### src/rtl/dmem_arbiter_pkg.sv
// Shared types and helpers for the two-port DMEM arbiter: access-size codes,
// FSM states, the latched command record and the access legality check.
package dmem_arbiter_pkg;

  localparam logic [31:0] MEM_SIZE_DEFAULT = 32'h0000_8000;

  typedef enum logic [1:0] {
    SIZE_BYTE = 2'b00,
    SIZE_HALF = 2'b01,
    SIZE_WORD = 2'b10,
    SIZE_BAD  = 2'b11
  } size_e;

  typedef enum logic [1:0] {
    ST_IDLE = 2'b00,
    ST_RD   = 2'b01,
    ST_WR   = 2'b10,
    ST_RESP = 2'b11
  } state_e;

  // One accepted request, frozen for the whole transaction.
  typedef struct packed {
    logic        we;
    size_e       size;
    logic [31:0] addr;
    logic [31:0] wdata;
  } cmd_t;

  // Number of bytes touched by an access of the given size.
  function automatic logic [2:0] size_bytes(input size_e size);
    case (size)
      SIZE_BYTE: return 3'd1;
      SIZE_HALF: return 3'd2;
      default:   return 3'd4;
    endcase
  endfunction

  // True when the access must be refused without touching memory:
  // illegal size, misaligned address, or running past the end of DMEM.
  // The end address is formed in 33 bits so addresses near 2^32 cannot wrap.
  function automatic logic is_bad_access(input cmd_t cmd, input logic [31:0] mem_size);
    logic        misaligned;
    logic [32:0] end_addr;
    case (cmd.size)
      SIZE_HALF: misaligned = cmd.addr[0];
      SIZE_WORD: misaligned = |cmd.addr[1:0];
      default:   misaligned = 1'b0;
    endcase
    end_addr = {1'b0, cmd.addr} + {30'd0, size_bytes(cmd.size)};
    return (cmd.size == SIZE_BAD) || misaligned || (end_addr > {1'b0, mem_size});
  endfunction

endpackage

### src/rtl/dmem_arbiter_if.sv
// Requester-side handshake of the DMEM arbiter. One instance per requester;
// the requester drives the command and holds it until done, the arbiter
// answers with a one-cycle done/err pulse and a held load result.
interface dmem_arbiter_if;

  logic        req;
  logic        we;
  logic [1:0]  size;
  logic [31:0] addr;
  logic [31:0] wdata;
  logic        done;
  logic        err;
  logic [31:0] rdata;

  modport master (
    output req, we, size, addr, wdata,
    input  done, err, rdata
  );

  modport slave (
    input  req, we, size, addr, wdata,
    output done, err, rdata
  );

endinterface

### src/rtl/dmem_arbiter_lane_merge.sv
// Big-endian lane steering between a full DMEM word and a right-aligned
// byte/halfword: builds the read-modify-write word for subword stores and
// extracts the zero-extended value for subword loads. Purely combinational.
module dmem_arbiter_lane_merge
  import dmem_arbiter_pkg::*;
(
  input  logic [31:0] rd_word,
  input  logic [31:0] wdata,
  input  size_e       size,
  input  logic [1:0]  a,
  output logic [31:0] merged,
  output logic [31:0] extracted
);

  logic [31:0] lane_mask;
  logic [4:0]  shift;

  // Lane select: byte a=0 sits in [31:24] (shift 24 = (3-a)*8), half a=0 in
  // [31:16] (shift 16 = (2-a)*8); a word uses every lane unshifted.
  always_comb begin
    // NOTE: every output of a combinational block gets a default before any
    // branch, so no path leaves it unassigned and no latch is inferred.
    lane_mask = 32'hFFFF_FFFF;
    shift     = 5'd0;
    case (size)
      SIZE_BYTE: begin
        lane_mask = 32'h0000_00FF;
        shift     = {~a, 3'b000};
      end
      SIZE_HALF: begin
        lane_mask = 32'h0000_FFFF;
        shift     = {~a[1], 4'b0000};
      end
      default: ;
    endcase
  end

  assign merged    = (rd_word & ~(lane_mask << shift)) | ((wdata & lane_mask) << shift);
  assign extracted = (rd_word >> shift) & lane_mask;

endmodule

### src/rtl/dmem_arbiter.sv
// Two-port round-robin arbiter and access sequencer in front of a word-wide,
// big-endian DMEM. Subword stores become read-modify-write sequences, subword
// loads are extracted and zero-extended, illegal accesses are answered with
// err and never reach memory. Every output comes straight from a register.
module dmem_arbiter
  import dmem_arbiter_pkg::*;
#(
  parameter logic [31:0] MEM_SIZE = MEM_SIZE_DEFAULT
) (
  input  logic              clk,
  input  logic              reset,
  dmem_arbiter_if.slave     r0,
  dmem_arbiter_if.slave     r1,
  output logic [31:0]       mem_address,
  output logic [31:0]       mem_write_data,
  output logic              mem_write,
  output logic              mem_read,
  input  logic [31:0]       mem_read_data
);

  // Sequencer state and per-transaction context.
  state_e      state, state_d;
  logic        last_grant, last_grant_d;
  logic        grant, grant_d;
  cmd_t        cmd, cmd_d;
  logic [31:0] rd_word, rd_word_d;

  // Registered outputs and their next values.
  logic [1:0]  done_q, done_d;
  logic [1:0]  err_q, err_d;
  logic [31:0] rdata_q [2];
  logic [31:0] rdata_d [2];
  logic [31:0] mem_address_d, mem_write_data_d;
  logic        mem_write_d, mem_read_d;

  // Arbitration view of the incoming requests.
  logic        win;
  cmd_t        req_cmd;
  logic        req_bad;
  logic        req_word_store;

  // Lane steering operands and results.
  logic [31:0] lane_word;
  logic [31:0] merged_word;
  logic [31:0] extracted_word;

  // Round robin: on a tie the requester that did not win last time goes next;
  // otherwise the single active requester wins.
  assign win = (r0.req && r1.req) ? ~last_grant : r1.req;

  // Candidate command of the current winner, with its legality and path.
  always_comb begin
    req_cmd.we    = win ? r1.we    : r0.we;
    req_cmd.size  = size_e'(win ? r1.size : r0.size);
    req_cmd.addr  = win ? r1.addr  : r0.addr;
    req_cmd.wdata = win ? r1.wdata : r0.wdata;
  end

  assign req_bad        = is_bad_access(req_cmd, MEM_SIZE);
  assign req_word_store = req_cmd.we && (req_cmd.size == SIZE_WORD);

  // In RD the fresh DMEM word is steered directly, so the merged store word
  // and the load result are ready at the same edge that captures rd_word.
  assign lane_word = (state == ST_RD) ? mem_read_data : rd_word;

  dmem_arbiter_lane_merge u_lane_merge (
    .rd_word   (lane_word),
    .wdata     (cmd.wdata),
    .size      (cmd.size),
    .a         (cmd.addr[1:0]),
    .merged    (merged_word),
    .extracted (extracted_word)
  );

  // Next-state and next-output decode for the access sequencer.
  always_comb begin
    state_d          = state;
    last_grant_d     = last_grant;
    grant_d          = grant;
    cmd_d            = cmd;
    rd_word_d        = rd_word;
    mem_address_d    = mem_address;
    mem_write_data_d = mem_write_data;
    mem_read_d       = 1'b0;
    mem_write_d      = 1'b0;
    done_d           = 2'b00;
    err_d            = 2'b00;
    rdata_d          = rdata_q;

    case (state)
      ST_IDLE: begin
        if (r0.req || r1.req) begin
          grant_d      = win;
          last_grant_d = win;
          cmd_d        = req_cmd;
          if (req_bad) begin
            state_d     = ST_RESP;
            done_d[win] = 1'b1;
            err_d[win]  = 1'b1;
          end else begin
            mem_address_d = {req_cmd.addr[31:2], 2'b00};
            if (req_word_store) begin
              state_d          = ST_WR;
              mem_write_d      = 1'b1;
              mem_write_data_d = req_cmd.wdata;
            end else begin
              state_d    = ST_RD;
              mem_read_d = 1'b1;
            end
          end
        end
      end

      ST_RD: begin
        rd_word_d = mem_read_data;
        if (cmd.we) begin
          state_d          = ST_WR;
          mem_write_d      = 1'b1;
          mem_write_data_d = merged_word;
        end else begin
          state_d          = ST_RESP;
          done_d[grant]    = 1'b1;
          rdata_d[grant]   = extracted_word;
        end
      end

      ST_WR: begin
        state_d       = ST_RESP;
        done_d[grant] = 1'b1;
      end

      ST_RESP: begin
        state_d = ST_IDLE;
      end

      default: begin
        state_d = ST_IDLE;
      end
    endcase
  end

  // State, context and output registers; reset abandons any transaction
  // without a done, and a partially completed RMW never reaches WR.
  always_ff @(posedge clk) begin
    // NOTE: sequential state is updated with non-blocking assignments so every
    // register samples the pre-edge value of every other register.
    if (reset) begin
      state          <= ST_IDLE;
      last_grant     <= 1'b1;
      grant          <= 1'b0;
      cmd            <= '0;
      rd_word        <= '0;
      done_q         <= 2'b00;
      err_q          <= 2'b00;
      rdata_q[0]     <= '0;
      rdata_q[1]     <= '0;
      mem_address    <= '0;
      mem_write_data <= '0;
      mem_write      <= 1'b0;
      mem_read       <= 1'b0;
    end else begin
      state          <= state_d;
      last_grant     <= last_grant_d;
      grant          <= grant_d;
      cmd            <= cmd_d;
      rd_word        <= rd_word_d;
      done_q         <= done_d;
      err_q          <= err_d;
      rdata_q[0]     <= rdata_d[0];
      rdata_q[1]     <= rdata_d[1];
      mem_address    <= mem_address_d;
      mem_write_data <= mem_write_data_d;
      mem_write      <= mem_write_d;
      mem_read       <= mem_read_d;
    end
  end

  assign r0.done  = done_q[0];
  assign r0.err   = err_q[0];
  assign r0.rdata = rdata_q[0];
  assign r1.done  = done_q[1];
  assign r1.err   = err_q[1];
  assign r1.rdata = rdata_q[1];

  // DMEM is never asked to read and write in the same cycle, and only one
  // requester is ever answered at a time.
  a_rd_wr_exclusive : assert property (@(posedge clk) disable iff (reset)
    !(mem_read && mem_write));
  a_done_onehot : assert property (@(posedge clk) disable iff (reset)
    !(done_q[0] && done_q[1]));

endmodule

### src/flat_wrapper.sv
// flat-port wrapper written by rule: the top's interface ports become plain ports
module dmem_arbiter_flat import dmem_arbiter_pkg::*;
#(
  parameter logic [31:0] MEM_SIZE = MEM_SIZE_DEFAULT
)
  (clk, reset, mem_address, mem_write_data, mem_write, mem_read, mem_read_data, r0_req, r0_we, r0_size, r0_addr, r0_wdata, r0_done, r0_err, r0_rdata, r1_req, r1_we, r1_size, r1_addr, r1_wdata, r1_done, r1_err, r1_rdata);
  dmem_arbiter_if r0_i ();
  dmem_arbiter_if r1_i ();
  input  logic clk;
  input  logic reset;
  output logic [31:0] mem_address;
  output logic [31:0] mem_write_data;
  output logic mem_write;
  output logic mem_read;
  input  logic [31:0] mem_read_data;
  input wire logic [$bits(r0_i.req)-1:0] r0_req;
  input wire logic [$bits(r0_i.we)-1:0] r0_we;
  input wire logic [$bits(r0_i.size)-1:0] r0_size;
  input wire logic [$bits(r0_i.addr)-1:0] r0_addr;
  input wire logic [$bits(r0_i.wdata)-1:0] r0_wdata;
  output wire logic [$bits(r0_i.done)-1:0] r0_done;
  output wire logic [$bits(r0_i.err)-1:0] r0_err;
  output wire logic [$bits(r0_i.rdata)-1:0] r0_rdata;
  input wire logic [$bits(r1_i.req)-1:0] r1_req;
  input wire logic [$bits(r1_i.we)-1:0] r1_we;
  input wire logic [$bits(r1_i.size)-1:0] r1_size;
  input wire logic [$bits(r1_i.addr)-1:0] r1_addr;
  input wire logic [$bits(r1_i.wdata)-1:0] r1_wdata;
  output wire logic [$bits(r1_i.done)-1:0] r1_done;
  output wire logic [$bits(r1_i.err)-1:0] r1_err;
  output wire logic [$bits(r1_i.rdata)-1:0] r1_rdata;
  assign r0_i.req = r0_req;
  assign r0_i.we = r0_we;
  assign r0_i.size = r0_size;
  assign r0_i.addr = r0_addr;
  assign r0_i.wdata = r0_wdata;
  assign r0_done = r0_i.done;
  assign r0_err = r0_i.err;
  assign r0_rdata = r0_i.rdata;
  assign r1_i.req = r1_req;
  assign r1_i.we = r1_we;
  assign r1_i.size = r1_size;
  assign r1_i.addr = r1_addr;
  assign r1_i.wdata = r1_wdata;
  assign r1_done = r1_i.done;
  assign r1_err = r1_i.err;
  assign r1_rdata = r1_i.rdata;
  dmem_arbiter #(.MEM_SIZE(MEM_SIZE)) u_core (.clk(clk), .reset(reset), .r0(r0_i), .r1(r1_i), .mem_address(mem_address), .mem_write_data(mem_write_data), .mem_write(mem_write), .mem_read(mem_read), .mem_read_data(mem_read_data));
endmodule
### config.mk
export PLATFORM = ihp-sg13g2
export DESIGN_NAME = dmem_arbiter_flat
export DESIGN_NICKNAME = d
export VERILOG_FILES = /design/src/rtl/dmem_arbiter_pkg.sv /design/src/rtl/dmem_arbiter_if.sv /design/src/rtl/dmem_arbiter_lane_merge.sv /design/src/rtl/dmem_arbiter.sv /design/src/flat_wrapper.sv
export SDC_FILE = /design/constraint.sdc
export NUM_CORES = 1
export LEC_CHECK = 0
export CORE_ASPECT_RATIO = 0.7
export CORE_MARGIN = 22
export CORE_UTILIZATION = 62
export CTS_BUF_LIST = sg13g2_buf_8
export CTS_CLUSTER_DIAMETER = 80
export CTS_CLUSTER_SIZE = 5
export DETAILED_ROUTE_END_ITERATION = 8
export DONT_BUFFER_PORTS = 1
export HOLD_SLACK_MARGIN = 0.02
export PLACE_DENSITY = 0.81
export SLEW_MARGIN = 20
export SYNTH_ARGS = -nofsm -noshare
export SYNTH_HDL_FRONTEND = slang
export SYNTH_SLANG_ARGS = --single-unit
export TNS_END_PERCENT = 100
### constraint.sdc
create_clock -name clk -period 3 [get_ports clk]
set_input_delay 0.6 -clock clk [delete_from_list [all_inputs] [get_ports clk]]
set_output_delay 0.6 -clock clk [all_outputs]
set_load 0.1 [all_outputs]
[Word-level counts from Yosys, hierarchy flattened]
Cells that the tools add are included.
Word-level totals
  bits of input ports: 170
  output and inout port bits: 134
  logic and storage cells: 107
  memory bits (writable): 0
  flip-flop bits (word level): 205
  ROM bits: 0
  bits in latches: 0
  memories: 0
Operators by class
  shift-type cells: 3
  bitwise logic cells: 13
  divide/modulo/power cells: 0
  add/sub/neg operators: 1
  multiplexer cells: 37
  magnitude comparators: 7
  equality and inequality tests: 11
  $mul: 0
  reductions and logical operators: 19
Operators with widths (number)
  $mux 32: 8
  $pmux 32 s2: 2
  $and 32x32->32: 3
  $bwmux 64: 1
  $shl 32x5->32: 2
  $add 32x3->33: 1
  $gt 33x16->1 const B: 1
  $demux 32 s1: 1
  $not 32->32: 1
  $or 32x32->32: 1
  $shr 32x5->32: 1
  $mux 2: 7
  $mux 1: 10
  $pmux 5 s2: 1
  $eq 2x2->1 const B: 4
  $pmux 2 s4: 1
  $eq 2x1->1 const B: 3
  $logic_not 2->1: 3
  $ne 2x1->1 const B: 3
  $not 1->1: 6
  $pmux 2 s3: 1
  $pmux 3 s2: 1
  $logic_and 1x1->1: 5
  $reduce_and 5->1: 1
  other kinds (15): 23

[Longest topological paths before layout]
Gate-level depths: netlist of the first run.
  depth in word-level cells: 11
  gate-level depth with buffers: 15
  mapped depth without buffers: 9

[Modules after synthesis]
A second synthesis of the first run with hierarchy kept.
Unflattened totals
  cell total of the unflattened synthesis: 1307
  area, all modules: 20769.0 µm²
Modules (own cells, without submodules)
  dmem_arbiter: area an instance 18686.4 µm², instances 1, sequential area each 10042.7 µm², cells an instance 1093
  dmem_arbiter_lane_merge: area an instance 2082.6 µm², instances 1, sequential area each 0.0 µm², cells an instance 214

[Least setup slack after synthesis of the first run]
No wires, ideal clock.
  path type: input port to flip-flop
  start point: input r0_req
  end point: register u_core.mem_write_data[0]
  stages: 15
  library setup time: 118 ps
  data required time: 2882 ps
  path buffers: 6
  path slack: 630 ps
  arrival: 2252 ps
  cells stage by stage: and2_1 buf_2 nor3_1 a22oi_1 buf_2 or3_1 buf_2 o21ai_1 nand4_1 or4_1 buf_4 and2_1 buf_2 buf_4 mux2_1
On the way
  cells in the longest elaborated chain, start to end: 10
  elaborated cells on any way between the ends: 27
  those cells by class: add/sub (1); order compare (1); eq/ne (6); mux (11); reduce/logical (8)
RTL lines
  from (decl): RTL line flat_wrapper.sv:16  | input wire logic [$bits(r0_i.req)-1:0] r0_req;
  $logic_and 1x1->1: RTL line dmem_arbiter.sv:49  | assign win = (r0.req && r1.req) ? ~last_grant : r1.req;
  $mux 1: RTL line dmem_arbiter.sv:49
  $mux 2: RTL line dmem_arbiter.sv:54  | req_cmd.size = size_e'(win ? r1.size : r0.size);
  $eq 2x1->1 or $logic_not 2->1 (tied branches): RTL line dmem_arbiter_pkg.sv:31, dmem_arbiter_pkg.sv:44
  $pmux 3 s2: RTL line dmem_arbiter_pkg.sv:31  | case (size)
  $add 32x3->33: RTL line dmem_arbiter_pkg.sv:49  | end_addr = {1'b0, cmd.addr} + {30'd0, size_bytes(cmd.size)};
  $gt 33x16->1: RTL line dmem_arbiter_pkg.sv:50  | return (cmd.size == SIZE_BAD) || misaligned || (end_addr > {1'b0, mem_size});
  $logic_or 1x1->1: RTL line dmem_arbiter_pkg.sv:50
  $ne 2x2->1 (no source line)
  $reduce_and 5->1 (no source line)
  to (signal assigned): RTL line dmem_arbiter.sv:172  | mem_write_data <= mem_write_data_d;
  to (decl): RTL line dmem_arbiter.sv:15  | output logic [31:0] mem_write_data,
Parallel ways exist; a longest one is shown, timed or not. The select of a mux whose other input is x is not followed.
A chain may end at the register's enable or synchronous reset.

[Worst setup path after layout of the first run]
  start point: input r0_req
  end point: register u_core.mem_write_data[28]
The elaborated chain is that of the path after synthesis.

==> results of run 1 <==
==> metal layers <==
| metal | wire length (µm) | vias up | GRT usage, % |
|---|---|---|---|
| Metal1 | - | 4961 | - |
| Metal2 | 25680 | 4645 | 30.93 |
| Metal3 | 22590 | 339 | 20.19 |
| Metal4 | 2343 | 4 | 0.7475 |
| Metal5 | 5 | - | 0 |
==> worst register-to-register path, stage delays in order (launching register included) <==
cell and delay [ns]:
dfrbpq_1 0.20, and2_1 0.13, nor2_1 0.29, buf_1 0.20
mux2_1 0.20, o21ai_1 0.07, nor3_1 0.07, nor3_1 0.20
or4_1 0.23, and2_1 0.23, buf_1 0.25, mux2_1 0.21
==> cell families after synthesis <==
family,Yosys count
compound gates,266
xor+xnor,3
simple gates,587
other cells,2
flops,205
mux,107
buf+inv,129
==> state kept, by name, indices dropped and copies added, names as in the netlist, 2 cells and up <==
| name | count |
|---|---|
| u_core.r0.rdata | 32 |
| u_core.done_q | 2 |
| u_core.cmd | 37 |
| u_core.mem_address | 30 |
| u_core.r1.rdata | 32 |
| u_core.err_q | 2 |
| u_core.rd_word | 32 |
| u_core.state | 2 |
| u_core.mem_write_data | 32 |
==> power by group <==
group,switching (mW),internal [mW]
logic,0.439,0.250
clock network,0.796,1.42
registers,0.153,3.84
total,1.39,5.50
==> final timing paths <==
check	cells past startpoint	start	end	slack, ns
worst max-delay path	11	r0_req	u_core.mem_write_data[28]$_SDFFE_PP0P_	0.51
worst min-delay path	2	u_core.cmd[19]$_SDFFE_PP0P_	u_core.cmd[19]$_SDFFE_PP0P_	0.31
worst max register to register	11	u_core.last_grant$_SDFFE_PP1P_	u_core.mem_write_data[28]$_SDFFE_PP0P_	0.60
worst min register to register	2	u_core.cmd[19]$_SDFFE_PP0P_	u_core.cmd[19]$_SDFFE_PP0P_	0.31
==> metrics by stage <==
| stage | instance area, µm² | hold slack, ns | std cells | setup WS [ns] | util, % |
|---|---|---|---|---|---|
| after global routing | 23250 | 0.3265 | 1558 | 0.3359 | 70.88 |
| after detailed placement | 21870 | 0.2995 | 1498 | 0.2597 | 66.68 |
| after CTS | 23250 | 0.3071 | 1558 | 0.5497 | 70.88 |
| final | 23250 | 0.3058 | 1558 | 0.5065 | 70.88 |
| after global placement | 21870 | 0.2950 | 1498 | 0.3568 | 66.68 |
| after floorplan | 21970 | 0.2851 | 1504 | 0.6300 | - |
==> synthesized netlist by cell type, types with 2 or more instances <==
cell,count,area [µm²]
or3_1,5,63.50
nand2_1,126,914.5
a21oi_1,143,1297
and3_1,4,50.80
nor4_1,8,87.09
mux2_1,107,1941
or4_1,2,29.03
nand3_1,48,435.5
buf_4,4,58.06
dfrbpq_1,205,10040
nor3_1,84,762.0
buf_2,8,72.58
nor2_1,175,1270
nor4_2,2,43.55
inv_1,10,54.43
and2_1,56,508.0
nand2_2,2,21.77
a22oi_1,51,553.3
xnor2_1,3,43.55
a221oi_1,2,29.03
or2_1,12,108.9
o21ai_1,65,589.7
buf_1,105,762.0
nand2b_1,15,136.1
a21o_1,4,50.80
nor2b_1,19,172.4
nand3b_1,2,25.40
nand4_1,26,283.0
==> layout make-up <==
cell class / instances / area [µm²]
clock buffer: 58 / 1368
timing repair buffer: 112 / 820.1
multi-input combinational: 963 / 9448
clock inverter: 2 / 10.89
sequential: 205 / 10040
tie: 207 / 1502
inverter: 11 / 61.69
fill: 1573 / 9551
==> impl_metrics.ini, run 1 <==
[status]
outcome = completed

[layout]
syn_to_final_growth_pct = 13.53
antennaDiodeCount = 0
nets = 1721
final_cell_mix = dfrbpq_1, tiehi, nor2_1
drive_gt1_share_pct = 4.172

[yosys]
yosysWarnings = 1
seq_area_frac_synth_pct = 49.03
synth-seq-cells = 205
synth_compound_area_share_pct = 12.38
syn_area_um2 = 20480
ys_types = 34
synth_mux_area_share_pct = 9.479
synth-xor-area-share_pct = 0.2126
syn_inst = 1299
yosys.area_share.simple_pct = 24.05
avgSynthCellArea_um2 = 15.77
synth_ff_type = dfrbpq_1
synth_comb_area_leader = simple AND/OR/NAND/NOR gates

[clock_network]
clock_latency_ns = 0.28
cts_root_buf = buf_8
tritoncts = done
ctsResizeCount = 0
postCtsHoldBufs = 0
clk_pin_slew_ns = 0.03
postCtsSetupBuffers = 0
clkSinkCount = 205
cts_buffers = 51
h-tree-depth = 3
cts.path.max_buffers = 3

[pwr]
power.density_nw_per_um2 = 296.5
ir_drop_mv = 5.154
p_total_mw = 6.894
p_leak_nw = 705.7

[sta]
finalClockSkew_ns = 0.007752
relSlewSlack_pct = 77.85
final.min_clock_period_ns = 2.494
drv_fanout = 0
finalHoldViolations = 0
fin_setup_tns_ns = 0
rsz0062_at_grt = false
timing.final.crit_share_pct = 83.12
max_freq_mhz = 401.0
worstMarginPinSlew_ns = 0.5553
slew_violations = 0
setup_viol = 0

[floorplan]
taps = 0
initial_core_util_pct = 62.44
die_w_um = 261.2
dieArea_um2 = 51220
core_um2 = 32800
io_pins = 304
rows = 40
chipHeight_um = 196.1

[placed_design]
portBuffers = 0
hpwl_um = 41450
place.gp.congestion = 0.6162

[setup_path]
critPathKind = primary input to flip-flop
crit_path_cell_trace = and2_1 -> nor2_1 -> buf_1 -> mux2_1 -> o21ai_1 -> nor3_1 -> nor3_1 -> or4_1 -> and2_1 -> buf_1 -> mux2_1
worstSetupEndpointType = flip-flop
critPathArrivalTime_ns = 2.65
startpoint_type = primary input
critical_path_buf_inv_count = 2
max_stage_delay_ns = 0.29
cp_slowest_cell = nor2_1
cp_top_family = simple AND/OR/NAND/NOR gates
cp.required_ns = 3.16
critical_path.max_fanout = 8

[route]
antenna_left = 0
first_pass_iters = 4
viasPerCell = 6.386
dr_total_vias = 9949
wire_per_inst_um = 32.49
wl_um = 50620
drc = 0
drt_iter0_drc = 617

[min_path]
min_path_type = flip-flop to flip-flop

[global_routing]
overflow = 0
grt_pass1_vias = 9705
grt_antenna_before_repair = 0
grt_usage_pct = 12.66
grt_pass1_wl_um = 74220
grt_max_degree = 163

[flow_run]
cap_violations = 0
No activity file was read; power rests on OpenSTA's default activity.
==> run 2, diff against run 1 <==
==> constraint.sdc (replaced) <==
create_clock -name clk -period 2.6 [get_ports clk]
set_input_delay 0.52 -clock clk [delete_from_list [all_inputs] [get_ports clk]]
set_output_delay 0.52 -clock clk [all_outputs]
set_load 0.1 [all_outputs]
==> impl_metrics.ini, run 2 (synthesis gave the netlist of run 1 again) <==
[status]
outcome = completed

[pwr]
ir_drop_mv = 10.34
power.density_nw_per_um2 = 341.3
switching_share_pct = 20.13
p_clk_share_pct = 32.1
switchingPower_mw = 1.602
seq_power_share_pct = 57.9
p_leak_nw = 709.2
p_int_mw = 6.354
power_frac_comb_pct = 10.0

[min_path]
whs_endpoint = u_core.cmd[28]$_SDFFE_PP0P_
whs_path_depth = 2
min_path_type = flip-flop to flip-flop
min_from = u_core.cmd[28]$_SDFFE_PP0P_

[layout]
fillers = 1541
drive_gt1_share_pct = 4.994
syn_to_final_growth_pct = 13.82
largest_reg_flops = 37
final_cell_mix = dfrbpq_1, tiehi, nor2_1
regMostFlops = u_core.cmd
nets = 1726
antennaDiodeCount = 0

[route]
wl_um = 50270
wire_per_inst_um = 32.18
drc = 0
first_pass_iters = 5
drt_iter0_drc = 756
antenna_left = 0
viasPerCell = 6.393
dr_total_vias = 9986

[setup_path]
critical_path.max_fanout = 8
startpoint_type = primary input
r2r-end = u_core.mem_write_data[13]$_SDFFE_PP0P_
reg2reg_depth = 12
ff2ff_setup_slack_ns = 0.26
critPathArrivalTime_ns = 2.51
r2r_start = u_core.last_grant$_SDFFE_PP1P_
critPathKind = primary input to flip-flop
worstSetupEndpointType = flip-flop
cp.required_ns = 2.74

[sta]
worst_slack_ns = 0.2259
slew_violations = 0
finalClockSkew_ns = 0.009249
worstMarginPinSlew_ns = 0.5273
drv_fanout = 0
finalHoldViolations = 0
max_freq_mhz = 421.2
timing.final.crit_share_pct = 91.31
setup_viol = 0
fin_setup_tns_ns = 0
final.min_clock_period_ns = 2.374
rsz0062_at_grt = false
relSlewSlack_pct = 78.97

[placed_design]
portBuffers = 0
place.gp.congestion = 0.6137
hpwl_um = 41250
preCtsSetupSlack_ns = 0.03343

[global_routing]
grt_pass1_vias = 9907
overflow = 0
grt_usage_pct = 12.69
grt_pass1_wl_um = 74560
grt_max_degree = 163
grt_antenna_before_repair = 0

[clock_network]
h-tree-depth = 3
cts_root_buf = buf_8
cts.path.max_buffers = 3
ctsResizeCount = 0
cts_buffers = 51
postCtsHoldBufs = 0
clk_pin_slew_ns = 0.03
clock_latency_ns = 0.28
tritoncts = done
postCtsSetupBuffers = 0
clkSinkCount = 205

[floorplan]
die_w_um = 261.2
io_pins = 304
initial_core_util_pct = 62.44
rows = 40
chipHeight_um = 196.1
taps = 0
core_um2 = 32800
dieArea_um2 = 51220

[flow_run]
cap_violations = 0
==> run 2: changes by cell type in the layout (fill, tap and decap cells not counted) <==
cell   change
inv_1      -2
inv_2      +1
buf_4      +1
buf_2     +11
buf_1      -7
==> run 2: how the worst max path moves through the flow <==
stage | from | to | slack [ns] | depth (start not counted)
after CTS | r1_addr[8] | u_core.mem_write_data[15]$_SDFFE_PP0P_ | 0.33 | 12
after detailed placement | r1_addr[8] | u_core.mem_write_data[15]$_SDFFE_PP0P_ | 0.03 | 12
after global placement | r0_req | u_core.mem_write_data[7]$_SDFFE_PP0P_ | 0.18 | 11
after floorplan | r0_req | u_core.mem_write_data[0]$_SDFFE_PP0P_ | 0.31 | 15
after global routing | u_core.last_grant$_SDFFE_PP1P_ | u_core.mem_write_data[10]$_SDFFE_PP0P_ | 0.12 | 12
final | r1_addr[8] | u_core.mem_write_data[13]$_SDFFE_PP0P_ | 0.23 | 12
==> run 2: final cells by class <==
class / count / area, µm² / area share [%]
flip-flops and latches: 205 / 10040 / 43.08
multi-input cells: 963 / 9448 / 40.52
tie cells: 207 / 1502 / 6.444
clock buffers: 58 / 1368 / 5.868
repair buffers: 117 / 883.6 / 3.790
inverters: 11 / 61.69 / 0.2646
clock inverters: 1 / 7.258 / 0.03113
==> run 2: layer usage <==
metal	vias up	routed length [µm]	track usage [%]
Metal1	4976	-	-
Metal2	4630	25200	30.85
Metal3	378	22800	20.69
Metal4	2	2248	0.3058
Metal5	-	22	0
==> run 2: power groups by stage <==
stage	Clock [mW]	Sequential [mW]	Combinational, mW
after floorplan	0	4.61	0.609
after global placement	0	4.64	0.757
after detailed placement	0	4.64	0.775
after CTS	2.56	4.61	0.781
after global routing	2.69	4.61	0.883
final	2.55	4.61	0.799
==> run 2: worst max-delay path, cell delays in order <==
cell	delay [ns]
nand4_1	0.14
nor3_1	0.13
a22oi_1	0.16
buf_1	0.15
nor4_1	0.23
nor3_1	0.09
nor3_1	0.25
or4_1	0.22
buf_1	0.16
buf_1	0.21
nand4_1	0.16
o21ai_1	0.08
==> run 2: per-stage QoR <==
step	instances	power [mW]	hold WS, ns	util [%]	instance area (µm²)
finish	1562	7.957	0.3112	71.07	23310
detailed placement	1503	5.418	0.3039	66.88	21940
CTS	1562	7.951	0.3109	71.07	23310
floorplan	1504	5.215	0.2851	-	21970
global placement	1503	5.397	0.2978	66.88	21940
global route	1562	8.189	0.3218	71.07	23310
==> run 3, diff against run 2 <==
--- a/config.mk
+++ b/config.mk
@@ -6,7 +6,6 @@
 export NUM_CORES = 1
 export LEC_CHECK = 0
 export CORE_ASPECT_RATIO = 0.7
-export CORE_MARGIN = 22
 export CORE_UTILIZATION = 62
 export CTS_BUF_LIST = sg13g2_buf_8
 export CTS_CLUSTER_DIAMETER = 80
==> constraint.sdc (replaced) <==
create_clock -name clk -period 2.64 [get_ports clk]
set_input_delay 0.528 -clock clk [delete_from_list [all_inputs] [get_ports clk]]
set_output_delay 0.528 -clock clk [all_outputs]
set_load 0.1 [all_outputs]
==> impl_metrics.ini, run 3 (synthesis gave the netlist of run 1 again) <==
[clock_network]
cts_buffers = 51
clock_latency_ns = 0.29
cts.path.max_buffers = 3
h-tree-depth = 3
clk_pin_slew_ns = 0.03
postCtsSetupBuffers = 0
clkSinkCount = 205
postCtsHoldBufs = 0
ctsResizeCount = 0
tritoncts = done
cts_root_buf = buf_8

[route]
wire_per_inst_um = 31.70
antenna_left = 0
dr_total_vias = 9904
first_pass_iters = 5
wl_um = 49420
viasPerCell = 6.353
drc = 0
drt_iter0_drc = 725

[setup_path]
critical_path.max_fanout = 8
worstSetupEndpointType = flip-flop
critPathKind = primary input to flip-flop
reg2reg_depth = 11
critPathArrivalTime_ns = 2.54
crit_path_cell_trace = nand4_1 -> nor3_1 -> a22oi_1 -> or3_1 -> o21ai_1 -> nand4_1 -> or4_1 -> and2_1 -> buf_2 -> buf_2 -> o21ai_1
max_stage_delay_ns = 0.31
cp.required_ns = 2.79
cp_slowest_cell = or4_1
startpoint_type = primary input

[layout]
nets = 1722
final_cell_mix = dfrbpq_1, tiehi, nor2_1
syn_to_final_growth_pct = 13.61
instances_no_fill = 1559
drive_gt1_share_pct = 4.682
regMostFlops = u_core.cmd
finalInstanceArea_um2 = 23270
fillers = 1508
fin_util_pct = 72.75
largest_reg_flops = 37
antennaDiodeCount = 0

[sta]
timing.final.crit_share_pct = 90.50
drv_fanout = 0
relSlewSlack_pct = 76.69
final.min_clock_period_ns = 2.389
max_freq_mhz = 418.5
finalClockSkew_ns = 0.01185
rsz0062_at_grt = false
fin_setup_tns_ns = 0
finalHoldViolations = 0
slew_violations = 0
setup_viol = 0
worstMarginPinSlew_ns = 0.5845

[flow_run]
cap_violations = 0

[pwr]
power.density_nw_per_um2 = 336.6
p_total_mw = 7.832
ir_drop_mv = 7.801
p_leak_nw = 652.0

[floorplan]
die_w_um = 252.2
initial_core_util_pct = 64.04
rows = 39
dieArea_um2 = 47190
io_pins = 304
taps = 0
core_um2 = 31980
chipHeight_um = 187.1

[placed_design]
dpl_cell_area_um2 = 21890
place.gp.congestion = 0.6056
hpwl_um = 40200
placed_cells = 1499
portBuffers = 0

[global_routing]
grt_pass1_wl_um = 73410
grt_pass1_vias = 9904
grt_antenna_before_repair = 0
grt_max_degree = 163
overflow = 0
grt_usage_pct = 13.53

[min_path]
min_path_type = flip-flop to flip-flop
whs_path_depth = 2

[status]
outcome = completed
run 3: cell type report:
cell class	instances	area (µm²)	area share [%]
Sequential cell	205	10040	43.16
Multi-Input combinational cell	963	9448	40.60
Tie cell	207	1502	6.456
Clock buffer	58	1368	5.879
Timing Repair Buffer	113	836.4	3.595
Inverter	11	61.69	0.2651
Clock inverter	2	10.89	0.04678
run 3: power by group:
part	switching [mW]	internal, mW
logic	0.496	0.285
registers	0.172	4.36
clock network	0.907	1.61
run 3: critical path: cells and delay by family:
family / cells / cell delay, ns
AOI/OAI and AO/OA: 3 / 0.51
and+or+nand+nor: 6 / 1.19
buffers and inverters: 2 / 0.30
run 3: metrics by stage:
stage	worst slack [ns]	hold slack, ns
after global placement	0.1825	0.2972
after global routing	0.08201	0.3271
after floorplan	0.3420	0.2851
after detailed placement	0.009337	0.2990
final	0.2508	0.3081
after CTS	0.3056	0.3064
run 3: layer usage:
layer,routed length (µm),global-route usage (%),up-vias
Metal5,48,0,-
Metal4,2244,0.009560,8
Metal3,22310,21.59,368
Metal2,24820,34.14,4555
Metal1,-,-,4973
run 3: path summary, 6_finish.rpt:
| check | start | slack [ns] | endpoint |
|---|---|---|---|
| worst max-delay path | r1_addr[8] | 0.25 | u_core.mem_write_data[14]$_SDFFE_PP0P_ |
| worst max register to register | u_core.last_grant$_SDFFE_PP1P_ | 0.28 | u_core.mem_write_data[14]$_SDFFE_PP0P_ |
| worst min-delay path | u_core.cmd[23]$_SDFFE_PP0P_ | 0.31 | u_core.cmd[23]$_SDFFE_PP0P_ |
| worst min register to register | u_core.cmd[23]$_SDFFE_PP0P_ | 0.31 | u_core.cmd[23]$_SDFFE_PP0P_ |
